Note: the PDK is modified. The flow below ran on ASAP7 with modified .lib files, in which the cells' delays, pin capacitances and power were randomly rescaled. The results are therefore not those of the original ASAP7. The other PDK files (.lef, .gds, wire RC) are unchanged.

`config.mk`:
```
export PLATFORM = asap7
export DESIGN_NAME = sigmoid_interp_scheduler
export DESIGN_NICKNAME = d
export VERILOG_FILES = /design/src/rtl/sigmoid_interp_scheduler.sv
export SDC_FILE = /design/constraint.sdc
export NUM_CORES = 1
export LEC_CHECK = 0
export ABC_AREA = 1
export BUFFER_PORTS_ARGS = -buffer_cell BUFx2_ASAP7_75t_R
export CORE_MARGIN = 0.5
export CORE_UTILIZATION = 46
export CORNER = TC
export DETAILED_ROUTE_END_ITERATION = 12
export GPL_TIMING_DRIVEN = 1
export PLACE_DENSITY = 0.71
export SETUP_SLACK_MARGIN = 20.0
export SYNTH_ARGS = -nofsm -noshare
export SYNTH_HDL_FRONTEND = slang
export SYNTH_SLANG_ARGS = --single-unit
export TC_NLDM_LIB_FILES = /design/modified/asap7sc7p5t_AO_RVT_TT_nldm_211120.lib /design/modified/asap7sc7p5t_INVBUF_RVT_TT_nldm_220122.lib /design/modified/asap7sc7p5t_OA_RVT_TT_nldm_211120.lib /design/modified/asap7sc7p5t_SIMPLE_RVT_TT_nldm_211120.lib /design/modified/asap7sc7p5t_SEQ_RVT_TT_nldm_220123.lib
```
`constraint.sdc`:
```
# times in ps, capacitances in fF
create_clock -name clk -period 1045 [get_ports clk]
set_input_delay 156.75 -clock clk [delete_from_list [all_inputs] [get_ports clk]]
set_output_delay 156.75 -clock clk [all_outputs]
set_load 5 [all_outputs]
```
`src/rtl/sigmoid_interp_scheduler.sv`:
```
// rtl/sigmoid_interp_scheduler.sv - round-robin sharing of one sigmoid LUT and interpolator among lanes
module sigmoid_interp_scheduler #(
    parameter int NREQ = 4,
    parameter int DW   = 8,
    parameter int FRAC = 4,
    parameter int AW   = 5
) (
    input  logic                     clk,
    input  logic                     rst,
    input  logic [NREQ-1:0]          req,
    input  logic [NREQ*DW-1:0]       req_x,
    output logic [NREQ-1:0]          gnt,
    output logic                     lut_en,
    output logic [AW-1:0]            lut_addr,
    input  logic [DW-1:0]            lut_data,
    output logic [DW-1:0]            ip_base,
    output logic [DW-1:0]            ip_next,
    output logic [DW-1:0]            ip_change,
    output logic [DW-1:0]            ip_remaining,
    input  logic [DW-1:0]            ip_value,
    output logic                     out_valid,
    output logic [$clog2(NREQ)-1:0]  out_lane,
    output logic [DW-1:0]            out_value,
    input  logic                     out_ready
);
    localparam int LW = $clog2(NREQ);

    typedef enum logic [2:0] {IDLE, RD_BASE, RD_NEXT, WAIT, CALC, RESP} state_t;

    state_t            state, state_nx;
    logic [LW-1:0]     rr_ptr;
    logic [LW-1:0]     lane;
    logic [LW-1:0]     winner;
    logic              found;
    logic [DW-1:0]     x_sel;
    logic [AW-1:0]     idx_sel;
    logic [FRAC-1:0]   frac_q;
    logic [DW-1:0]     base_q;

    // Search starts just after the last winner so every lane gets its turn.
    always_comb begin
        winner = rr_ptr;
        found  = 1'b0;
        for (int k = 1; k <= NREQ; k++) begin
            if (!found && req[LW'((int'(rr_ptr) + k) % NREQ)]) begin
                winner = LW'((int'(rr_ptr) + k) % NREQ);
                found  = 1'b1;
            end
        end
    end

    // Adding half the table span to the signed integer part is an MSB flip.
    always_comb begin
        x_sel   = req_x[winner*DW +: DW];
        idx_sel = AW'({~x_sel[DW-1], x_sel[DW-2:FRAC]});
    end

    always_comb begin
        state_nx = state;
        gnt      = '0;
        lut_en   = 1'b0;
        case (state)
            IDLE:    if (found) state_nx = RD_BASE;
            RD_BASE: begin
                gnt[lane] = 1'b1;
                lut_en    = 1'b1;
                state_nx  = RD_NEXT;
            end
            RD_NEXT: begin
                lut_en   = 1'b1;
                state_nx = WAIT;
            end
            WAIT:    state_nx = CALC;
            CALC:    state_nx = RESP;
            RESP:    if (out_ready) state_nx = IDLE;
            default: state_nx = IDLE;
        endcase
    end

    always_ff @(posedge clk or posedge rst) begin
        if (rst) begin
            state        <= IDLE;
            rr_ptr       <= LW'(NREQ - 1);
            lane         <= '0;
            frac_q       <= '0;
            base_q       <= '0;
            lut_addr     <= '0;
            ip_base      <= '0;
            ip_next      <= '0;
            ip_change    <= '0;
            ip_remaining <= '0;
            out_valid    <= 1'b0;
            out_lane     <= '0;
            out_value    <= '0;
        end else begin
            state <= state_nx;
            case (state)
                IDLE: if (found) begin
                    lane     <= winner;
                    rr_ptr   <= winner;
                    frac_q   <= x_sel[FRAC-1:0];
                    lut_addr <= idx_sel;
                end
                RD_BASE: lut_addr <= lut_addr + 1'b1;
                RD_NEXT: base_q <= lut_data;
                WAIT: begin
                    ip_base      <= base_q;
                    ip_next      <= lut_data;
                    ip_change    <= lut_data - base_q;
                    ip_remaining <= DW'(frac_q);
                end
                CALC: begin
                    out_value <= ip_value;
                    out_lane  <= lane;
                    out_valid <= 1'b1;
                end
                RESP: if (out_ready) out_valid <= 1'b0;
                default: ;
            endcase
        end
    end
endmodule
```
`asap7_excerpts/config.mk`:
```
# Excerpt of asap7/config.mk
# The design's config.mk overrides what is set with ?=.
export DONT_USE_CELLS          = *x1p*_ASAP7* *xp*_ASAP7*
export DONT_USE_CELLS          += SDF* ICG*
export PLACE_DENSITY ?= 0.60
export MIN_ROUTING_LAYER       ?= M2
export MIN_CLK_ROUTING_LAYER   ?= M4
export MAX_ROUTING_LAYER       ?= M7
```
`asap7_excerpts/tech.lef`:
```
# Excerpt of asap7/lef/asap7_tech_1x_201209.lef
LAYER M1
  TYPE ROUTING ;
  DIRECTION VERTICAL ;
  PITCH 0.036 ;
  WIDTH 0.018 ;
END M1
LAYER M2
  TYPE ROUTING ;
  DIRECTION HORIZONTAL ;
  WIDTH 0.018 ;
  PITCH 0.045 0.036 ;
END M2
LAYER M3
  TYPE ROUTING ;
  DIRECTION VERTICAL ;
  PITCH 0.036 ;
  WIDTH 0.018 ;
END M3
LAYER M4
  TYPE ROUTING ;
  DIRECTION HORIZONTAL ;
  PITCH 0.048 ;
  WIDTH 0.024 ;
END M4
LAYER M5
  TYPE ROUTING ;
  DIRECTION VERTICAL ;
  PITCH 0.048 ;
  WIDTH 0.024 ;
END M5
LAYER M6
  TYPE ROUTING ;
  DIRECTION HORIZONTAL ;
  PITCH 0.064 ;
  WIDTH 0.032 ;
END M6
LAYER M7
  TYPE ROUTING ;
  DIRECTION VERTICAL ;
  PITCH 0.064 ;
  WIDTH 0.032 ;
  TYPE ROUTING ;
  DIRECTION VERTICAL ;
END M7
# Excerpt of asap7/lef/asap7sc7p5t_28_R_1x_220121a.lef
SITE asap7sc7p5t
  CLASS CORE ;
  SIZE 0.054 BY 0.270 ;
END asap7sc7p5t
```
`asap7_excerpts/setRC.tcl`:
```
# Excerpt of asap7/setRC.tcl
# Resistance in kohm and capacitance in fF, per um of wire. Final timing uses extracted values instead.
set_layer_rc -layer M2 -resistance 4.62311E-02 -capacitance 1.84542E-01
set_layer_rc -layer M3 -resistance 3.63251E-02 -capacitance 1.53955E-01
set_layer_rc -layer M4 -resistance 2.03083E-02 -capacitance 1.89434E-01
set_layer_rc -layer M5 -resistance 1.93005E-02 -capacitance 1.71593E-01
set_layer_rc -layer M6 -resistance 1.18619E-02 -capacitance 1.76146E-01
set_layer_rc -layer M7 -resistance 1.25311E-02 -capacitance 1.47030E-01
set_wire_rc -signal -resistance 3.23151E-02 -capacitance 1.73323E-01
set_wire_rc -clock -resistance 5.13971E-02 -capacitance 1.44549E-01
```
`asap7_excerpts/modified/cells.lib`:
```
/* modified .lib (not the original values) */
/* Excerpt of the modified library that the flow read. It holds, for a selection of cell families,
   the type with the most total area after synthesis of the first run. It also covers part of the
   worst setup path after layout of the first run. Delay tables are given for some arcs of that
   path, cut to the rows and columns near its slews and loads. The other tables are samples, cut to
   their first index points. All files have the units and conditions of the first. Everything else
   is left out. */
/* /design/modified/asap7sc7p5t_AO_RVT_TT_nldm_211120.lib (modified) */
library (asap7sc7p5t_AO_RVT_TT_nldm_211120) {
  delay_model : table_lookup;
  capacitive_load_unit (1,ff);
  leakage_power_unit : "1pW";
  time_unit : "1ps";
  voltage_unit : "1V";
  nom_voltage : 0.7;
  lu_table_template (delay_template_7x7_x1) {
    variable_1 : input_net_transition;
    variable_2 : total_output_net_capacitance;
  }
  power_lut_template (power_template_7x7_x1) {
    variable_1 : input_transition_time;
    variable_2 : total_output_net_capacitance;
  }
  cell (AO21x1_ASAP7_75t_R) {
    area : 0.08748;
    leakage_power () {
      value : 95.8531;
    }
    pin (Y) {
      direction : output;
      function : "(A1 * A2) + (B)";
      timing () {
        related_pin : "A1";
        timing_sense : positive_unate;
        timing_type : combinational;
        cell_rise (delay_template_7x7_x1) {
          index_1 ("5, 10");
          index_2 ("0.72, 1.44, 2.88");
          values ( \
            "12.2848, 14.696, 19.0774", \
            "13.1011, 15.5111, 19.8885" \
          );
        }
      }
      internal_power () {
        related_pin : "B";
        when : "(!A1 * !A2)";
        rise_power (power_template_7x7_x1) {
          index_1 ("5, 10, 20");
          index_2 ("0.72, 1.44, 2.88");
          values ( \
            "0.116233, 0.120895, 0.124712", \
            "0.111449, 0.115848, 0.119805", \
            "0.106761, 0.110469, 0.115462" \
          );
        }
      }
    }
    pin (A1) {
      direction : input;
      capacitance : 0.606067;
    }
    pin (A2) {
      direction : input;
      capacitance : 0.621322;
    }
    pin (B) {
      direction : input;
      capacitance : 0.622103;
    }
  }
}
/* /design/modified/asap7sc7p5t_INVBUF_RVT_TT_nldm_220122.lib (modified) */
library (asap7sc7p5t_INVBUF_RVT_TT_nldm_211120) {
  lu_table_template (delay_template_7x7_x1) {
    variable_1 : input_net_transition;
    variable_2 : total_output_net_capacitance;
  }
  cell (BUFx2_ASAP7_75t_R) {
    area : 0.0729;
    leakage_power () {
      value : 98.2267;
    }
    pin (Y) {
      direction : output;
      function : "A";
      timing () {
        related_pin : "A";
        timing_sense : positive_unate;
        timing_type : combinational;
        cell_rise (delay_template_7x7_x1) {
          index_1 ("5, 10, 20");
          index_2 ("2.88, 5.76");
          values ( \
            "21.5194, 27.8686", \
            "23.3345, 29.7999", \
            "26.7908, 33.1119" \
          );
        }
      }
    }
    pin (A) {
      direction : input;
      capacitance : 0.630449;
    }
  }
  cell (INVx1_ASAP7_75t_R) {
    area : 0.04374;
    leakage_power () {
      value : 40.927;
    }
    pin (Y) {
      direction : output;
      function : "!A";
      timing () {
        related_pin : "A";
        timing_sense : negative_unate;
        timing_type : combinational;
        cell_rise (delay_template_7x7_x1) {
          index_1 ("40, 80");
          index_2 ("0.72, 1.44, 2.88");
          values ( \
            "21.3383, 28.1501, 38.4011", \
            "28.674, 38.2477, 52.6874" \
          );
        }
      }
    }
    pin (A) {
      direction : input;
      capacitance : 0.824504;
    }
  }
}
/* /design/modified/asap7sc7p5t_OA_RVT_TT_nldm_211120.lib (modified) */
library (asap7sc7p5t_OA_RVT_TT_nldm_211120) {
  lu_table_template (delay_template_7x7_x1) {
    variable_1 : input_net_transition;
    variable_2 : total_output_net_capacitance;
  }
  cell (OAI21x1_ASAP7_75t_R) {
    area : 0.11664;
    leakage_power () {
      value : 117.671;
    }
    pin (Y) {
      direction : output;
      function : "(!A1 * !A2) + (!B)";
      timing () {
        related_pin : "A1";
        timing_sense : negative_unate;
        timing_type : combinational;
        cell_rise (delay_template_7x7_x1) {
          index_1 ("5, 10, 20");
          index_2 ("0.72, 1.44");
          values ( \
            "11.3648, 14.4995", \
            "13.0335, 16.1997", \
            "16.4947, 19.8253" \
          );
        }
      }
    }
    pin (A1) {
      direction : input;
      capacitance : 1.04566;
    }
    pin (A2) {
      direction : input;
      capacitance : 0.895347;
    }
    pin (B) {
      direction : input;
      capacitance : 1.17565;
    }
  }
}
/* /design/modified/asap7sc7p5t_SIMPLE_RVT_TT_nldm_211120.lib (modified) */
library (asap7sc7p5t_SIMPLE_RVT_TT_nldm_211120) {
  lu_table_template (delay_template_7x7_x1) {
    variable_1 : input_net_transition;
    variable_2 : total_output_net_capacitance;
  }
  power_lut_template (power_template_7x7_x1) {
    variable_1 : input_transition_time;
    variable_2 : total_output_net_capacitance;
  }
  cell (AND2x2_ASAP7_75t_R) {
    area : 0.08748;
    leakage_power () {
      value : 182.739;
    }
    pin (Y) {
      direction : output;
      function : "(A * B)";
    }
    pin (A) {
      direction : input;
      capacitance : 0.507492;
    }
    pin (B) {
      direction : input;
      capacitance : 0.552638;
    }
  }
  cell (AND3x1_ASAP7_75t_R) {
    area : 0.08748;
    pin (Y) {
      direction : output;
      function : "(A * B * C)";
      timing () {
        related_pin : "A";
        timing_sense : positive_unate;
        timing_type : combinational;
        cell_rise (delay_template_7x7_x1) {
          index_1 ("40, 80");
          index_2 ("11.52, 23.04");
          values ( \
            "75.9972, 121.454", \
            "83.1851, 128.678" \
          );
        }
      }
    }
    pin (A) {
      direction : input;
      capacitance : 0.619243;
    }
    pin (B) {
      direction : input;
      capacitance : 0.580666;
    }
    pin (C) {
      direction : input;
      capacitance : 0.579904;
    }
  }
  cell (FAx1_ASAP7_75t_R) {
    area : 0.20412;
    leakage_power () {
      value : 199.458;
    }
    pin (CON) {
      direction : output;
      function : "(!A * !B) + (!A * !CI) + (!B * !CI)";
      timing () {
        related_pin : "A";
        timing_sense : negative_unate;
        timing_type : combinational;
        cell_rise (delay_template_7x7_x1) {
          index_1 ("5, 10, 20");
          index_2 ("0.72, 1.44, 2.88");
          values ( \
            "14.3777, 18.5953, 26.9845", \
            "15.5753, 19.8332, 28.2121", \
            "17.7183, 21.9708, 30.3831" \
          );
        }
      }
    }
    pin (SN) {
      direction : output;
      function : "(A * B * !CI) + (A * !B * CI) + (!A * B * CI) + (!A * !B * !CI)";
    }
    pin (A) {
      direction : input;
      capacitance : 1.73561;
    }
    pin (B) {
      direction : input;
      capacitance : 1.89687;
    }
    pin (CI) {
      direction : input;
      capacitance : 1.41974;
    }
  }
  cell (NAND2x1_ASAP7_75t_R) {
    area : 0.08748;
    leakage_power () {
      value : 90.3231;
    }
    pin (Y) {
      direction : output;
      function : "(!A) + (!B)";
      timing () {
        related_pin : "A";
        timing_sense : negative_unate;
        timing_type : combinational;
        cell_rise (delay_template_7x7_x1) {
          index_1 ("5, 10");
          index_2 ("0.72, 1.44, 2.88");
          values ( \
            "12.8676, 16.5432, 23.7123", \
            "14.9947, 18.791, 25.9361" \
          );
        }
      }
    }
    pin (A) {
      direction : input;
      capacitance : 1.109;
    }
    pin (B) {
      direction : input;
      capacitance : 1.10917;
    }
  }
  cell (NOR2x1_ASAP7_75t_R) {
    area : 0.08748;
    leakage_power () {
      value : 109.144;
    }
    pin (Y) {
      direction : output;
      function : "(!A * !B)";
      timing () {
        related_pin : "A";
        timing_sense : negative_unate;
        timing_type : combinational;
        cell_rise (delay_template_7x7_x1) {
          index_1 ("5, 10, 20");
          index_2 ("0.72, 1.44");
          values ( \
            "9.59102, 12.4904", \
            "11.1448, 14.0671", \
            "13.6119, 16.8636" \
          );
        }
      }
      internal_power () {
        related_pin : "B";
        rise_power (power_template_7x7_x1) {
          index_1 ("5, 10");
          index_2 ("0.72, 1.44, 2.88");
          values ( \
            "0.433354, 0.441847, 0.44795", \
            "0.419615, 0.432683, 0.436308" \
          );
        }
      }
    }
    pin (A) {
      direction : input;
      capacitance : 1.04141;
    }
    pin (B) {
      direction : input;
      capacitance : 1.05787;
    }
  }
  cell (OR2x2_ASAP7_75t_R) {
    area : 0.08748;
    pin (Y) {
      direction : output;
      function : "(A) + (B)";
      timing () {
        related_pin : "A";
        timing_sense : positive_unate;
        timing_type : combinational;
        cell_rise (delay_template_7x7_x1) {
          index_1 ("160, 320");
          index_2 ("1.44, 2.88");
          values ( \
            "48.3361, 52.0906", \
            "63.2727, 67.4763" \
          );
        }
      }
    }
    pin (A) {
      direction : input;
      capacitance : 0.557389;
    }
    pin (B) {
      direction : input;
      capacitance : 0.57284;
    }
  }
  cell (OR3x1_ASAP7_75t_R) {
    area : 0.08748;
    leakage_power () {
      value : 145.216;
    }
    pin (Y) {
      direction : output;
      function : "(A) + (B) + (C)";
    }
    pin (A) {
      direction : input;
      capacitance : 0.65066;
    }
    pin (B) {
      direction : input;
      capacitance : 0.608368;
    }
    pin (C) {
      direction : input;
      capacitance : 0.608683;
    }
  }
  cell (TIEHIx1_ASAP7_75t_R) {
    area : 0.04374;
    leakage_power () {
      value : 0.701466;
    }
    pin (H) {
      direction : output;
      function : "1";
    }
  }
  cell (XOR2x2_ASAP7_75t_R) {
    area : 0.16038;
    leakage_power () {
      value : 246.474;
    }
    pin (Y) {
      direction : output;
      function : "(A * !B) + (!A * B)";
      timing () {
        related_pin : "A";
        timing_sense : positive_unate;
        timing_type : combinational;
        when : "!B";
        cell_rise (delay_template_7x7_x1) {
          index_1 ("5, 10, 20");
          index_2 ("1.44, 2.88");
          values ( \
            "25.533, 29.8633", \
            "26.8701, 31.1975", \
            "29.3494, 33.6566" \
          );
        }
      }
    }
    pin (A) {
      direction : input;
      capacitance : 1.25234;
    }
    pin (B) {
      direction : input;
      capacitance : 1.32196;
    }
  }
}
/* /design/modified/asap7sc7p5t_SEQ_RVT_TT_nldm_220123.lib (modified) */
library (asap7sc7p5t_SEQ_RVT_TT_nldm_220123) {
  lu_table_template (delay_template_7x7) {
    variable_1 : input_net_transition;
    variable_2 : total_output_net_capacitance;
  }
  power_lut_template (passive_power_template_7x1) {
    variable_1 : input_transition_time;
  }
  cell (DFFASRHQNx1_ASAP7_75t_R) {
    area : 0.37908;
    leakage_power () {
      value : 282.784;
    }
    pin (QN) {
      direction : output;
      function : "IQN";
      timing () {
        related_pin : "CLK";
        timing_sense : non_unate;
        timing_type : rising_edge;
        cell_fall (delay_template_7x7) {
          index_1 ("20, 40");
          index_2 ("1.44, 2.88");
          values ( \
            "85.975, 98.3364", \
            "93.6794, 106.045" \
          );
        }
      }
    }
    pin (CLK) {
      direction : input;
      capacitance : 0.527705;
      internal_power () {
        when : "(!D * !RESETN * !SETN * !QN)";
        rise_power (passive_power_template_7x1) {
          index_1 ("5, 10, 20");
          values ( \
            "0.301726, 0.298442, 0.292928" \
          );
        }
      }
    }
    pin (D) {
      direction : input;
      capacitance : 0.640314;
    }
    pin (RESETN) {
      direction : input;
      capacitance : 0.843361;
    }
    pin (SETN) {
      direction : input;
      capacitance : 1.23057;
    }
    ff (IQN,IQNN) {
      clear : "!SETN";
      clocked_on : "CLK";
      next_state : "!D";
      preset : "!RESETN";
    }
  }
}
```
The following results are with the modified .lib, not the original.
# Yosys cells after proc, flatten, opt, wreduce, memory -nomap -nowiden
# Index checks and enable logic that the tools add are counted.
# Widths: inputs -> output; s select.
dict set report op_classes {
  eq_ne 7
  add_sub_neg 6
  n_shift 1
  n_mul 0
  bitwise 1
  order_cmp 6
  muxes 31
  reduce_logical 15
  div 0
}
# operator n
set op_table {}
lappend op_table {{$shiftx 32x6->8} 1}
lappend op_table {{$pmux 3 s6} 1}
lappend op_table {{$lt 2x4->1 const B} 4}
lappend op_table {{$mux 1} 15}
lappend op_table {{$pmux 5 s2} 1}
lappend op_table {{$bmux 1 s2} 4}
lappend op_table {{$mux 2} 4}
lappend op_table {{$reduce_and 2->1} 4}
lappend op_table {{$sub 8x8->8} 1}
lappend op_table {{$eq 3x2->1 const B} 2}
lappend op_table {{$eq 3x3->1 const B} 2}
lappend op_table {{$mux 3} 2}
lappend op_table {{$add 5x1->5 const B} 1}
lappend op_table {{$mux 5} 1}
lappend op_table {{$add 2x1->2 const B} 2}
lappend op_table {{$add 2x2->2 const B} 2}
lappend op_table {{$logic_and 1x1->1} 4}
lappend op_table {{$mux 4} 1}
lappend op_table {{$ne 2x2->1 const B} 2}
lappend op_table {{$reduce_bool 2->1} 2}
lappend op_table {{$eq 3x1->1 const B} 1}
lappend op_table {{$logic_not 1->1} 3}
lappend op_table {{$logic_not 3->1} 1}
lappend op_table {{$lt 2x3->1 const B} 1}
lappend op_table {{other kinds (5)} 5}
dict set report totals {
  n_memories 0
  rom_bits 0
  latch_bits 0
  out_inout_bits 53
  mem_bits_rw 0
  inputBits 55
  reg_bits 63
  wordCells 80
}

# Logic depth before layout (Yosys ltp)
# Gate-level depths: netlist of the first run.
dict set report logic_depth {
  depth_word 18
  depth_mapped 12
}

# Worst setup path after synthesis of the first run
# OpenSTA, ideal clock, no wires.
dict set report synth_timing {
  path_kind {flip-flop to output port}
  startpoint {register state[0]}
  endpoint {output port gnt[0]}
  arrival_ps 268.9
  t_required_ps 888.2
  slack_ps 619.4
  path_stages_with_launch 5
  path_cell_list {DFFASRHQNx1 INVx1 AND3x1 BUFx2 AND3x1}
}
dict set report synth_between {
  elab_chain_len 2
}
# item line_no
set synth_lines {}
lappend synth_lines {{start: declaration} 30} ;# state_t state, state_nx;
lappend synth_lines {{start signal: assignment} 96} ;# state <= state_nx;
lappend synth_lines {{$eq 3x1->1} 62} ;# case (state)
lappend synth_lines {{$mux 4} 62}
lappend synth_lines {{end: declaration} 12} ;# output logic [NREQ-1:0] gnt,
# No other way between the ends.

# Worst setup path after layout of the first run
dict set report layout_timing {
  startpoint {register state[1]}
  endpoint {output port lut_en}
}
dict set report layout_between {
  elab_chain_len 3
  elab_cells_between_ends 4
}
# item line_no
set layout_lines {}
lappend layout_lines {{$eq 3x2->1 / $eq 3x1->1 (equally long branches)} 62}
lappend layout_lines {{$reduce_or 2->1 (no source line) (*)} --}
lappend layout_lines {{$mux 1 (*)} 62}
lappend layout_lines {{end: declaration} 13} ;# output logic lut_en,
# Every way passes the cells marked *; elsewhere a longest branch is shown, timed or not.

# Use of the excerpt's cells after synthesis of the first run
# cell_type n area_um2
set synth_cells_by_type {}
lappend synth_cells_by_type {DFFASRHQNx1 63 23.882}
lappend synth_cells_by_type {AO21x1 67 5.861}
lappend synth_cells_by_type {NOR2x1 64 5.599}
lappend synth_cells_by_type {INVx1 77 3.368}
lappend synth_cells_by_type {OAI21x1 14 1.633}
lappend synth_cells_by_type {NAND2x1 15 1.312}
lappend synth_cells_by_type {BUFx2 16 1.166}
lappend synth_cells_by_type {AND2x2 13 1.137}
lappend synth_cells_by_type {XOR2x2 7 1.123}
lappend synth_cells_by_type {AND3x1 8 0.700}
lappend synth_cells_by_type {FAx1 3 0.612}
lappend synth_cells_by_type {OR3x1 3 0.262}
lappend synth_cells_by_type {OR2x2 2 0.175}
lappend synth_cells_by_type {TIEHIx1 1 0.044}
lappend synth_cells_by_type {{other types (24)} 72 9.579}
lappend synth_cells_by_type {{all cells} 425 56.454}

# Worst setup path after layout of the first run, arc by arc
# Loads are pin plus wire capacitance. Wire resistance can move a delay away from a plain table lookup.
dict set report layout_launch {
  path_kind {flip-flop to output port}
  launch_clock_arrival_ps 66.9
}
# cell_type pins edge_in_out wire_delay_in_ps in_slew_ps load_fF arc_delay_ps
set layout_path_arcs {}
lappend layout_path_arcs {DFFASRHQNx1 {CLK -> QN} {rise -> fall} 0.0 22.5 2.25 93.9}
lappend layout_path_arcs {INVx1 {A -> Y} {fall -> rise} 0.1 46.5 2.63 38.8}
lappend layout_path_arcs {AND3x1 {A -> Y} {rise -> rise} 0.2 46.4 18.15 101.2}
lappend layout_path_arcs {OR2x2 {A -> Y} {rise -> rise} 0.9 173.0 0.87 48.0}
lappend layout_path_arcs {BUFx2 {A -> Y} {rise -> rise} 0.1 13.5 5.13 29.3}
dict set report layout_capture {
  arrival_ps 379.8
  t_required_ps 888.2
  slack_ps 508.4
}

The following results are with the modified .lib, not the original.
==> impl_results.md, run 1 <==
* Final Setup Violations at 0
* CTS Sinks at between 60 and 70
* Core ar. at between 100 and 150 µm²
* Antenna Nets Post-Route at 0
* Placed Instances at 653
* Worst path depth at 4
* Pwr dens at between 9000 and 10000 mW/mm²
* Slew HR at between 20% and 30%
* Nets at 642
* Mean post-synth cell area at approximately 0.13 µm²
* Non-filler instance count after layout at approximately 670
* Ys Warns at 1
* Finished Core Util at between 50% and 60%
* FF/Latch Area at ~24 µm²
* Hold Vio Cnt, Final at 0
* Dpl hpwl at slightly above 700 µm
* Setup bufs post-CTS at 0
* FMAX at around 1.9 GHz
* CTS H-tree lvls at 3
* Commonest non-fill, non-tap cell in the layout: BUFx2
* Final min period at 537 ps
* Hold buffer count at cts at 0
* R2R depth at 10
* Setup crit end kind: output pin
* # IOs at between 100 and 150
* WS Path Type: flip-flop to output pin
* Remaining Overflow, GRT at 0
* Die span in y at roughly 12 µm
* Static Leak at 0.0381 µW
* Busiest grt layer: M2
* Setup crit start kind: flip-flop
* Vias in the first global route at between 3k and 4k
* Register area share after synthesis at 42.3%
* Hold_sp: ip_change[3]
* Reg2reg start: rr_ptr[0]
* Worst EP required at slightly below 900 ps
* Pin count of the biggest net entering global routing at 60
* Layout cell share with drive strength beyond 1 at approximately 28%
* Post-route DRC at 0
* Initial DRC count at 67
* Slowest CP cell: AND3x1
* Worst-path cell chain: INVx1 -> AND3x1 -> OR2x2 -> BUFx2
* Clock network latency to the later pin of the worst-skew pair at around 68 ps
* PostCTS Resize Cnt at 0
* Crit path max fanout at 18
* Status: finished clean
* Period Utilization, post-route at 51.3%
* M2 GRT Util at 20.1%
* Final GP Congestion at 0.521
* Worst setup endpoint: lut_en
* Router iterations before antenna repair at 3
* Sum Neg Setup Slack at 0 ps
* CTS tree: built
* DR vias/cell at 5.88
* Worst-case clock buffer depth at 2
* Area of the multi-input gates at roughly 27 µm²
* Cts bufs inserted at 9
* Slew Viols, Final at 0
* M3 Usage GRT at about 16%
* Reg2reg end: lut_addr[0]
* RSZ-0062 raised after global routing: no
* WL/cell at about 1.4 µm
* Hold Crit Class: flip-flop to flip-flop
* Top delay family on crit path: simple AND/OR/NAND/NOR gates
* Worst Clk Skew at 4.68 ps
* Mapped cell area at ~56 µm²
* Die X at 12.1 µm
* Ys async rst share at 100%
* Root Buffer: BUFx4
* Worst EP arrival at approximately 380 ps
* Tot GR Track Use at 8.49%
* Clock slew at reported path FFs at around 24 ps
* FF+latch count, synth at 63
* Post-synth cell types at 38
* Die footprint at 146 µm²
* Mapped Cells at ~430
* Worst Tran Pin Value at between 200 and 300 ps
* Final wirelength at approximately 950 µm
* Antenna cell count at 0
* Number of max-cap violations at 0
* Reg-to-reg slack, setup at roughly 500 ps
* M4 global-route usage at approximately 3%
* Max incr delay on CP at 101 ps
* Area growth syn-to-layout at 21.6%
* WP buf/inv at 2
* Crit path from: state[1]
* Top FF cell, synth: DFFASRHQNx1
* Via count at just under 4k
* Initial Utilization at between 40% and 50%
* Number of port buffers at 103
* Global-route wire length before repair at approximately 1.7 mm
* Most frequent cells in the layout: 105 x BUFx2, 76 x INVx1, 67 x AO21x1
* Final-layout fill cell count at slightly below 700
* Max VDD drop at just over 0.004 V
* # rows at 40
## worst min-delay path by stage
stage                     depth (start not counted)      endpoint
after CTS                                         1  ip_change[3]
after global routing                              2       lane[1]
after global placement                            1  ip_change[3]
final                                             1  ip_change[3]
after detailed placement                          1  ip_change[3]
after floorplan                                   1  ip_change[3]
## layer usage
metal / vias up / wire length [µm]
M4: 56 / 82
M1: 1583 / -
M3: 210 / 449
M7: - / 0
M2: 2083 / 383
M5: 0 / 36
M6: 0 / 0
## logic make-up after synthesis
logic type / count (synthesis) / synth area share [%]
xor+xnor: 12 / 3.41
fa+ha+maj: 3 / 1.08
buf+inv: 101 / 10.1
other cells: 2 / 0.155
flops: 63 / 42.3
compound gates: 129 / 24.2
simple gates: 115 / 18.8
## state kept, by name, summed over array words and instances (netlist names)
register / count
base_q: 8
ip_base: 8
ip_change: 8
ip_next: 8
out_value: 8
lut_addr: 5
frac_q: 4
ip_remaining: 4
state: 3
lane: 2
out_lane: 2
rr_ptr: 2
out_valid: 1
## final cells by class
type / instances / area share (%)
multi-input combinational: 259 / 39.0
sequential: 63 / 34.8
clock buffer: 12 / 1.81
clock inverter: 4 / 0.361
timing repair buffer: 105 / 11.2
inverter: 79 / 5.14
tie: 67 / 4.27
tap: 80 / 3.40
## metrics by stage
| stage | hold slack (ps) | power [µW] | cell area (µm²) | worst slack (ps) |
|---|---|---|---|---|
| finish | 78.7 | 681 | 68.6 | 508 |
| global route | 79.0 | 709 | 68.6 | 495 |
| CTS | 79.2 | 685 | 68.6 | 509 |
| detailed placement | 79.7 | 620 | 67.2 | 516 |
| global placement | 80.1 | 616 | 67.2 | 530 |
| floorplan | 76.2 | 579 | 59.3 | 480 |
## synthesized netlist by cell type (2+ instances only)
library cell	number	area [µm²]
BUFx6f	2	0.292
NOR2x1	64	5.60
OAI21x1	14	1.63
XNOR2x2	5	0.802
INVx1	77	3.37
AOI211x1	8	1.40
FAx1	3	0.612
OA211x2	2	0.233
OR3x1	3	0.262
DFFASRHQNx1	63	23.9
NAND2x2	2	0.292
NAND2x1	15	1.31
AND3x1	8	0.700
OR2x2	2	0.175
BUFx12f	2	0.525
AND2x2	13	1.14
OA22x2	2	0.292
AOI21x1	29	3.38
AO21x1	67	5.86
BUFx2	16	1.17
NOR2x2	4	0.583
OA21x2	2	0.204
XOR2x2	7	1.12
## power by group
| group | leakage [µW] | switching, µW | internal [µW] |
|---|---|---|---|
| logic | 0.0264 | 228 | 211 |
| registers | 0.0106 | 38.0 | 138 |
| clock network | 0.00123 | 28.1 | 37.3 |
| total | 0.0381 | 294 | 387 |
## worst register-to-register path: stages (launching register included)
cell,delay [ps]
DFFASRHQNx1,189
INVx3,64
NOR2x1,32
NOR2x1,29
AOI21x1,21
AOI211x1,38
NOR2x1,67
AND2x2,37
AO21x1,13
AOI21x1,8
AOI21x1,10
Note: power is estimated with default switching activity, not from simulation.
==> run 2, diff against run 1 <==
==> constraint.sdc (replaced) <==
# times in ps, capacitances in fF
create_clock -name clk -period 555 [get_ports clk]
set_input_delay 83.25 -clock clk [delete_from_list [all_inputs] [get_ports clk]]
set_output_delay 83.25 -clock clk [all_outputs]
set_load 5 [all_outputs]
The following results are with the modified .lib, not the original.
==> impl_results.md, run 2 (same netlist as run 1, synthesis figures left out) <==
* Status: finished clean
* Final-layout fill cell count at 657 (-3.0%)
* Vias in the first global route at 3941 (+2.6%)
* Setup crit start kind: flip-flop
* Dpl hpwl at 740 µm (+1.8%)
* Area growth syn-to-layout at 22.5%
* Switching Power at 557 µW (+89%)
* Via count at 3929 (-0.076%)
* # rows at 40 (unchanged)
* M2 Routed Length at 371 µm (-3.1%)
* CTS tree: built
* Hold Crit Class: input pin to flip-flop
* WL/cell at 1.43 µm (+0.48%)
* Worst slack, placed at 117 ps (-399 ps)
* CTS Sinks at 63 (unchanged)
* Worst Clk Skew at 4.50 ps (-0.181 ps)
* Combinational cell fraction of total power at 64.0% (-0.5 points)
* Pwr dens at 19000 mW/mm² (+91%)
* Die X at 12.1 µm (unchanged)
* Pin count of the biggest net entering global routing at 52 (-13%)
* Worst-case clock buffer depth at 2 (unchanged)
* Final min period at roughly 450 ps
* Router iterations before antenna repair at 4 (+1)
* Slowest CP cell: DFFASRHQNx1
* Hold Vio Cnt, Final at 0 (unchanged)
* Final Setup Violations at 0 (unchanged)
* Initial DRC count at 52 (-22%)
* Most used cell, CP: AND3x1
* Max incr delay on CP at 104 ps (+3 ps)
* Tot GR Track Use at 8.47% (-0.025 points)
* RSZ-0062 raised after global routing: no
* Die span in y at 12.1 µm (unchanged)
* Worst EP required at 472 ps (-416 ps)
* Commonest non-fill, non-tap cell in the layout: BUFx2
* M4 routed WL at 93 µm (+13%)
* WS Path Type: flip-flop to output pin
* Most frequent cells in the layout: 104 x BUFx2, 76 x INVx1, 67 x AO21x1
* Hold_sp: ip_value[1]
* Final GP Congestion at 0.514 (-1.3%)
* Slew Viols, Final at 0 (unchanged)
* Initial Utilization at 47.5% (unchanged)
* R2R depth at 9 (-1)
* Worst-path cell chain: INVx1 -> AND3x1 -> AND3x1 -> BUFx2
* Root Buffer: BUFx4
* Core ar. at 119 µm² (unchanged)
* Number of max-cap violations at 0 (unchanged)
* Slew HR at 55.4% (+34 points)
* PostCTS Resize Cnt at 0 (unchanged)
* Setup bufs post-CTS at 0 (unchanged)
* Share of total power in sequential cells at 24.6% (-1.3 points)
* Hold Path Depth at 2 (+1)
* # IOs at 108 (unchanged)
* DR vias/cell at 5.86 (-0.23%)
* Reg2reg start: rr_ptr[1]
* Worst Tran Pin Value at 143 ps (-110 ps)
* CTS H-tree lvls at 3 (unchanged)
* Remaining Overflow, GRT at 0 (unchanged)
* Nets at 644 (+0.31%)
* Antenna Nets Post-Route at 0 (unchanged)
* Switching Share at 42.4% (-0.77 points)
* Hold buffer count at cts at 0 (unchanged)
* Max VDD drop at 0.00764 V (+90%)
* Post-route DRC at 0 (unchanged)
* Top delay family on crit path: simple AND/OR/NAND/NOR gates
* FMAX at ~2.2 GHz
* Static Leak at 0.0389 µW (+1.9%)
* Clk pwr share at 11.4% (+1.8 points)
* Number of port buffers at 103 (unchanged)
* Worst EP arrival at 370 ps (-10 ps)
* Die footprint at 146 µm² (unchanged)
* Fin area at 69.2 µm² (+0.79%)
* Layout cell share with drive strength beyond 1 at 28.1% (+0.12 points)
* Routed wl M3 at 452 µm (+0.67%)
* Final wirelength at 958 µm (+0.63%)
* Internal Power at 755 µW (+95%)
* Setup crit end kind: output pin
* Cell Area, Placed at 67.4 µm² (+0.35%)
* Antenna cell count at 0 (unchanged)
* Global-route wire length before repair at 1.66 mm (-0.18%)
* Reg-to-reg slack, setup at 113 ps (-402 ps)
* Sum Neg Setup Slack at 0 ps (unchanged)
* Final worst slack at 102 ps (-407 ps)
* Clock slew at reported path FFs at 24 ps (about the same)
* Worst hold endpoint: out_value[1]
* Period Utilization, post-route at 81.7%
* Crit path max fanout at 15 (-3)
* Reg2reg end: lut_addr[0]
* Cts bufs inserted at 9 (unchanged)
* WP buf/inv at 2 (unchanged)
* Clock network latency to the later pin of the worst-skew pair at 67 ps (about the same)
-- run 2: cell count changes in the layout (fill, tap and decap cells not counted), sizes merged --
cell and change:
BUF +3, INV -2
-- run 2: stage by stage --
step                std cells  power [µW]  utilization [%]  hold slack (ps)
global route              670        1360             58.1             19.3
detailed placement        655        1170             56.6             80.6
floorplan                 490        1090                -             76.2
finish                    670        1310             58.1             23.9
global placement          655        1160             56.6             80.6
CTS                       670        1320             58.1             22.0
-- run 2: layout make-up --
| type | instances | area, µm² | share of cell area (%) |
|---|---|---|---|
| tie | 67 | 2.93 | 4.24 |
| clock inverter | 2 | 0.131 | 0.190 |
| inverter | 79 | 3.53 | 5.10 |
| multi-input combinational | 259 | 26.8 | 38.7 |
| clock buffer | 13 | 1.66 | 2.40 |
| sequential | 63 | 23.9 | 34.5 |
| timing repair buffer | 107 | 7.92 | 11.4 |
| tap | 80 | 2.33 | 3.37 |
-- run 2: power by group through the flow --
stage                     Combinational, µW  Sequential, µW  Clock [µW]
final                                   840             323         150
after global routing                    878             329         155
after CTS                               845             324         152
after detailed placement                843             328           0
after global placement                  836             327           0
after floorplan                         770             321           0
-- run 2: worst max-delay path by stage --
stage | endpoint | cells past startpoint | from | slack (ps)
floorplan | rr_ptr[0] | 1 | rst | 64
finish | gnt[2] | 4 | state[0] | 102
CTS | gnt[2] | 4 | state[0] | 100
global placement | lut_addr[0] | 9 | rr_ptr[1] | 127
global route | gnt[2] | 4 | state[0] | 86
detailed placement | frac_q[0] | 9 | rr_ptr[1] | 117
-- run 2: metal layers --
| metal | up-vias | global-route usage (%) | part of all wire, % |
|---|---|---|---|
| M1 | 1585 | - | - |
| M2 | 2070 | 19.7 | 39 |
| M3 | 219 | 16.1 | 47 |
| M4 | 55 | 2.87 | 9.7 |
| M5 | 0 | 3.24 | 4.3 |
| M6 | 0 | 0 | 0 |
| M7 | - | 0 | 0 |
==> run 3, diff against run 2 <==
--- a/config.mk
+++ b/config.mk
@@ -5,14 +5,14 @@
 export SDC_FILE = /design/constraint.sdc
 export NUM_CORES = 1
 export LEC_CHECK = 0
-export ABC_AREA = 1
+export ABC_AREA = 0
 export BUFFER_PORTS_ARGS = -buffer_cell BUFx2_ASAP7_75t_R
 export CORE_MARGIN = 0.5
 export CORE_UTILIZATION = 46
 export CORNER = TC
 export DETAILED_ROUTE_END_ITERATION = 12
 export GPL_TIMING_DRIVEN = 1
-export PLACE_DENSITY = 0.71
+export PLACE_DENSITY = 0.75
 export SETUP_SLACK_MARGIN = 20.0
 export SYNTH_ARGS = -nofsm -noshare
 export SYNTH_HDL_FRONTEND = slang
==> constraint.sdc (replaced) <==
# times in ps, capacitances in fF
create_clock -name clk -period 365 [get_ports clk]
set_input_delay 54.75 -clock clk [delete_from_list [all_inputs] [get_ports clk]]
set_output_delay 54.75 -clock clk [all_outputs]
set_load 5 [all_outputs]
The following results are with the modified .lib, not the original.
==> impl_results.md, run 3 <==
* Status: finished clean
* Setup crit end kind: output pin
* Vias in the first global route at 3888 (-1.3%)
* Reg2reg start: base_q[1]
* Post-synth cell types at 37 (-2.6%)
* Worst hold endpoint: base_q[0]
* Ys async rst share at 100% (unchanged)
* FF+latch count, synth at 63 (unchanged)
* Hold_sp: lut_data[0]
* Share of the synthesized area in the top cell type at 45.7% (+3.3 points)
* Antenna cell count at 0 (unchanged)
* Hold Slack at 8.72 ps (-15.2 ps)
* Most frequent cells in the layout: 125 x BUFx2, 63 x INVx1, 63 x DFFASRHQNx1, 63 x TIEHIx1, 45 x OA21x2
* FF/Latch Area at 23.9 µm² (unchanged)
* Final wirelength at 1.01 mm (+4.9%)
* Die footprint at 136 µm² (-6.7%)
* Commonest non-fill, non-tap cell in the layout: BUFx2
* Layout cell share with drive strength beyond 1 at 46.6% (+18 points)
* CTS tree: built
* Hold Vio Cnt, Final at 0 (unchanged)
* R2R depth at 9 (unchanged)
* Area of the multi-input gates at 24.0 µm² (-10%)
* Top FF cell, synth: DFFASRHQNx1
* Nets at 640 (-0.62%)
* Number of max-cap violations at 0 (unchanged)
* Final GP Congestion at 0.525 (+2.1%)
* Final-layout fill cell count at 658 (+0.15%)
* Dpl hpwl at 749 µm (+1.2%)
* Slew Viols, Final at 0 (unchanged)
* Number of port buffers at 103 (unchanged)
* Clock slew at reported path FFs at 34 ps (+10 ps)
* WL/cell at 1.51 µm (+5.9%)
* Die span in y at 11.7 µm (-3.4%)
* Synth top area cells: DFFASRHQNx1 46%, OA21x2 8.8%, NAND2x1 7.5%
* Clock network latency to the later pin of the worst-skew pair at 69 ps (+2 ps)
* Pwr Total at 1810 µW (+38%)
* Antenna Nets Post-Route at 0 (unchanged)
* Post-route DRC at 0 (unchanged)
* Sum Neg Setup Slack at 0 ps (unchanged)
* Router iterations before antenna repair at 2 (-2)
* Final Setup Violations at 0 (unchanged)
* Worst EP arrival at 308 ps (-62 ps)
* Crit path max fanout at 5 (-10)
* Worst EP required at 310 ps (-161 ps)
* Reg2reg end: ip_change[5]
* Initial DRC count at 38 (-27%)
* Hold Path Depth at 2 (unchanged)
* Mean post-synth cell area at 0.138 µm² (+3.6%)
* Top-count cell post-synth: INVx1
* Pin count of the biggest net entering global routing at 37 (-29%)
* Pwr dens at 26300 mW/mm² (+39%)
* Finished Core Util at 61.7% (+3.6 points)
* Mapped cell area at 52.3 µm² (-7.3%)
* WS Path Type: flip-flop to output pin
* Worst Tran Pin Value at 131 ps (-11.4 ps)
* Tot GR Track Use at 9.44% (+0.97 points)
* # rows at 39 (-2.5%)
* Cell Area, Placed at 64.7 µm² (-4.0%)
* Hold Crit Class: input pin to flip-flop
* Static Leak at 0.0437 µW (+12%)
* Initial Utilization at 46.9% (-0.51 points)
* FMAX at between 2 and 3 GHz
* Global-route wire length before repair at 1.67 mm (+0.54%)
* Final min period at between 300 and 400 ps
* Worst-case clock buffer depth at 2 (unchanged)
* Mapped Cells at 380 (-11%)
* Remaining Overflow, GRT at 0 (unchanged)
* # IOs at 108 (unchanged)
* Slew HR at 58.9% (+3.6 points)
* Worst Clk Skew at 6.17 ps (+1.67 ps)
* Via count at 3957 (+0.71%)
* Max VDD drop at 0.00931 V (+22%)
* Fin area at 68.8 µm² (-0.59%)
* Most frequent cells after synthesis: 66 x INVx1, 63 x DFFASRHQNx1, 45 x NAND2x1, 45 x OA21x2, 18 x AO21x1
* Die X at 11.7 µm (-3.4%)
* Reg-to-reg slack, setup at 13 ps (-100 ps)
* Core ar. at 111 µm² (-6.3%)
* Register area share after synthesis at 45.7% (+3.3 points)
* Period Utilization, post-route at between 90 and 100%
* RSZ-0062 raised after global routing: yes
* Ys Warns at 1 (unchanged)
* Setup crit start kind: flip-flop
* DR vias/cell at 5.96 (+1.6%)
* CTS H-tree lvls at 3 (unchanged)
* Area growth syn-to-layout at 31.5%
* Yosys top cell by area: DFFASRHQNx1
* CTS Sinks at 63 (unchanged)
* Root Buffer: BUFx2
* Cts bufs inserted at 9 (unchanged)
## run 3: per-layer routing
metal	wire (µm)	part of all wire, %	global-route usage [%]
M6	0	0	0
M7	0	0	0
M4	88	8.8	3.11
M3	503	50	18.9
M5	41	4.1	3.79
M2	371	37	20.7
## run 3: worst max-delay path by stage
stage / startpoint / end / cells after the start
global placement: base_q[1] / ip_change[5] / 9
CTS: state[2] / gnt[3] / 6
global route: state[2] / gnt[3] / 6
floorplan: base_q[1] / ip_change[5] / 9
finish: state[2] / gnt[3] / 6
detailed placement: base_q[1] / ip_change[5] / 9
## run 3: final cells by class
class | instances | area share, %
multi-input combinational | 228 | 34.9
sequential | 63 | 34.7
timing repair buffer | 146 | 16.7
inverter | 67 | 4.37
tie | 67 | 4.26
tap | 78 | 3.31
clock buffer | 14 | 1.63
clock inverter | 1 | 0.0848
## run 3: where the power goes
group	internal [µW]	switching (µW)	total (µW)
logic	665	502	1170
registers	410	77.6	488
clock network	77.6	75.2	153
## run 3: per-stage QoR
stage | setup slack (ps) | std cells
6_report | 1.87 | 664
5_1_grt | -11.6 | 664
4_1_cts | -0.799 | 653
3_5_place_dp | 18.0 | 621
3_3_place_gp | 22.6 | 621
2_1_floorplan | 9.73 | 445
## run 3: repair_timing
item | CTS | global route
hold buffers | 11 | 3
endpoints found under the hold margin | 20 | 3
gates cloned | 0 | 0
setup buffers | 6 | 8
resized for setup | 7 | 4
setup endpoints to repair | 6 | 11
pin swaps | 4 | 5
## run 3: cell families after synthesis
| family | Yosys count | share of synthesized area (%) |
|---|---|---|
| xor gates and xnor gates | 9 | 2.76 |
| AOI/OAI and AO/OA | 88 | 18.1 |
| other | 2 | 0.167 |
| DFF | 63 | 45.7 |
| adders and majority gates | 11 | 3.18 |
| buffers and inverters | 87 | 9.03 |
| and+or+nand+nor | 120 | 21.1 |
## run 3: critical path, stage by stage, from the launching register on
cell and delay [ps]:
DFFASRHQNx1 91, BUFx3 28, NAND2x2 14, OR2x6 35
OR3x1 29, INVx1 14, BUFx3 26
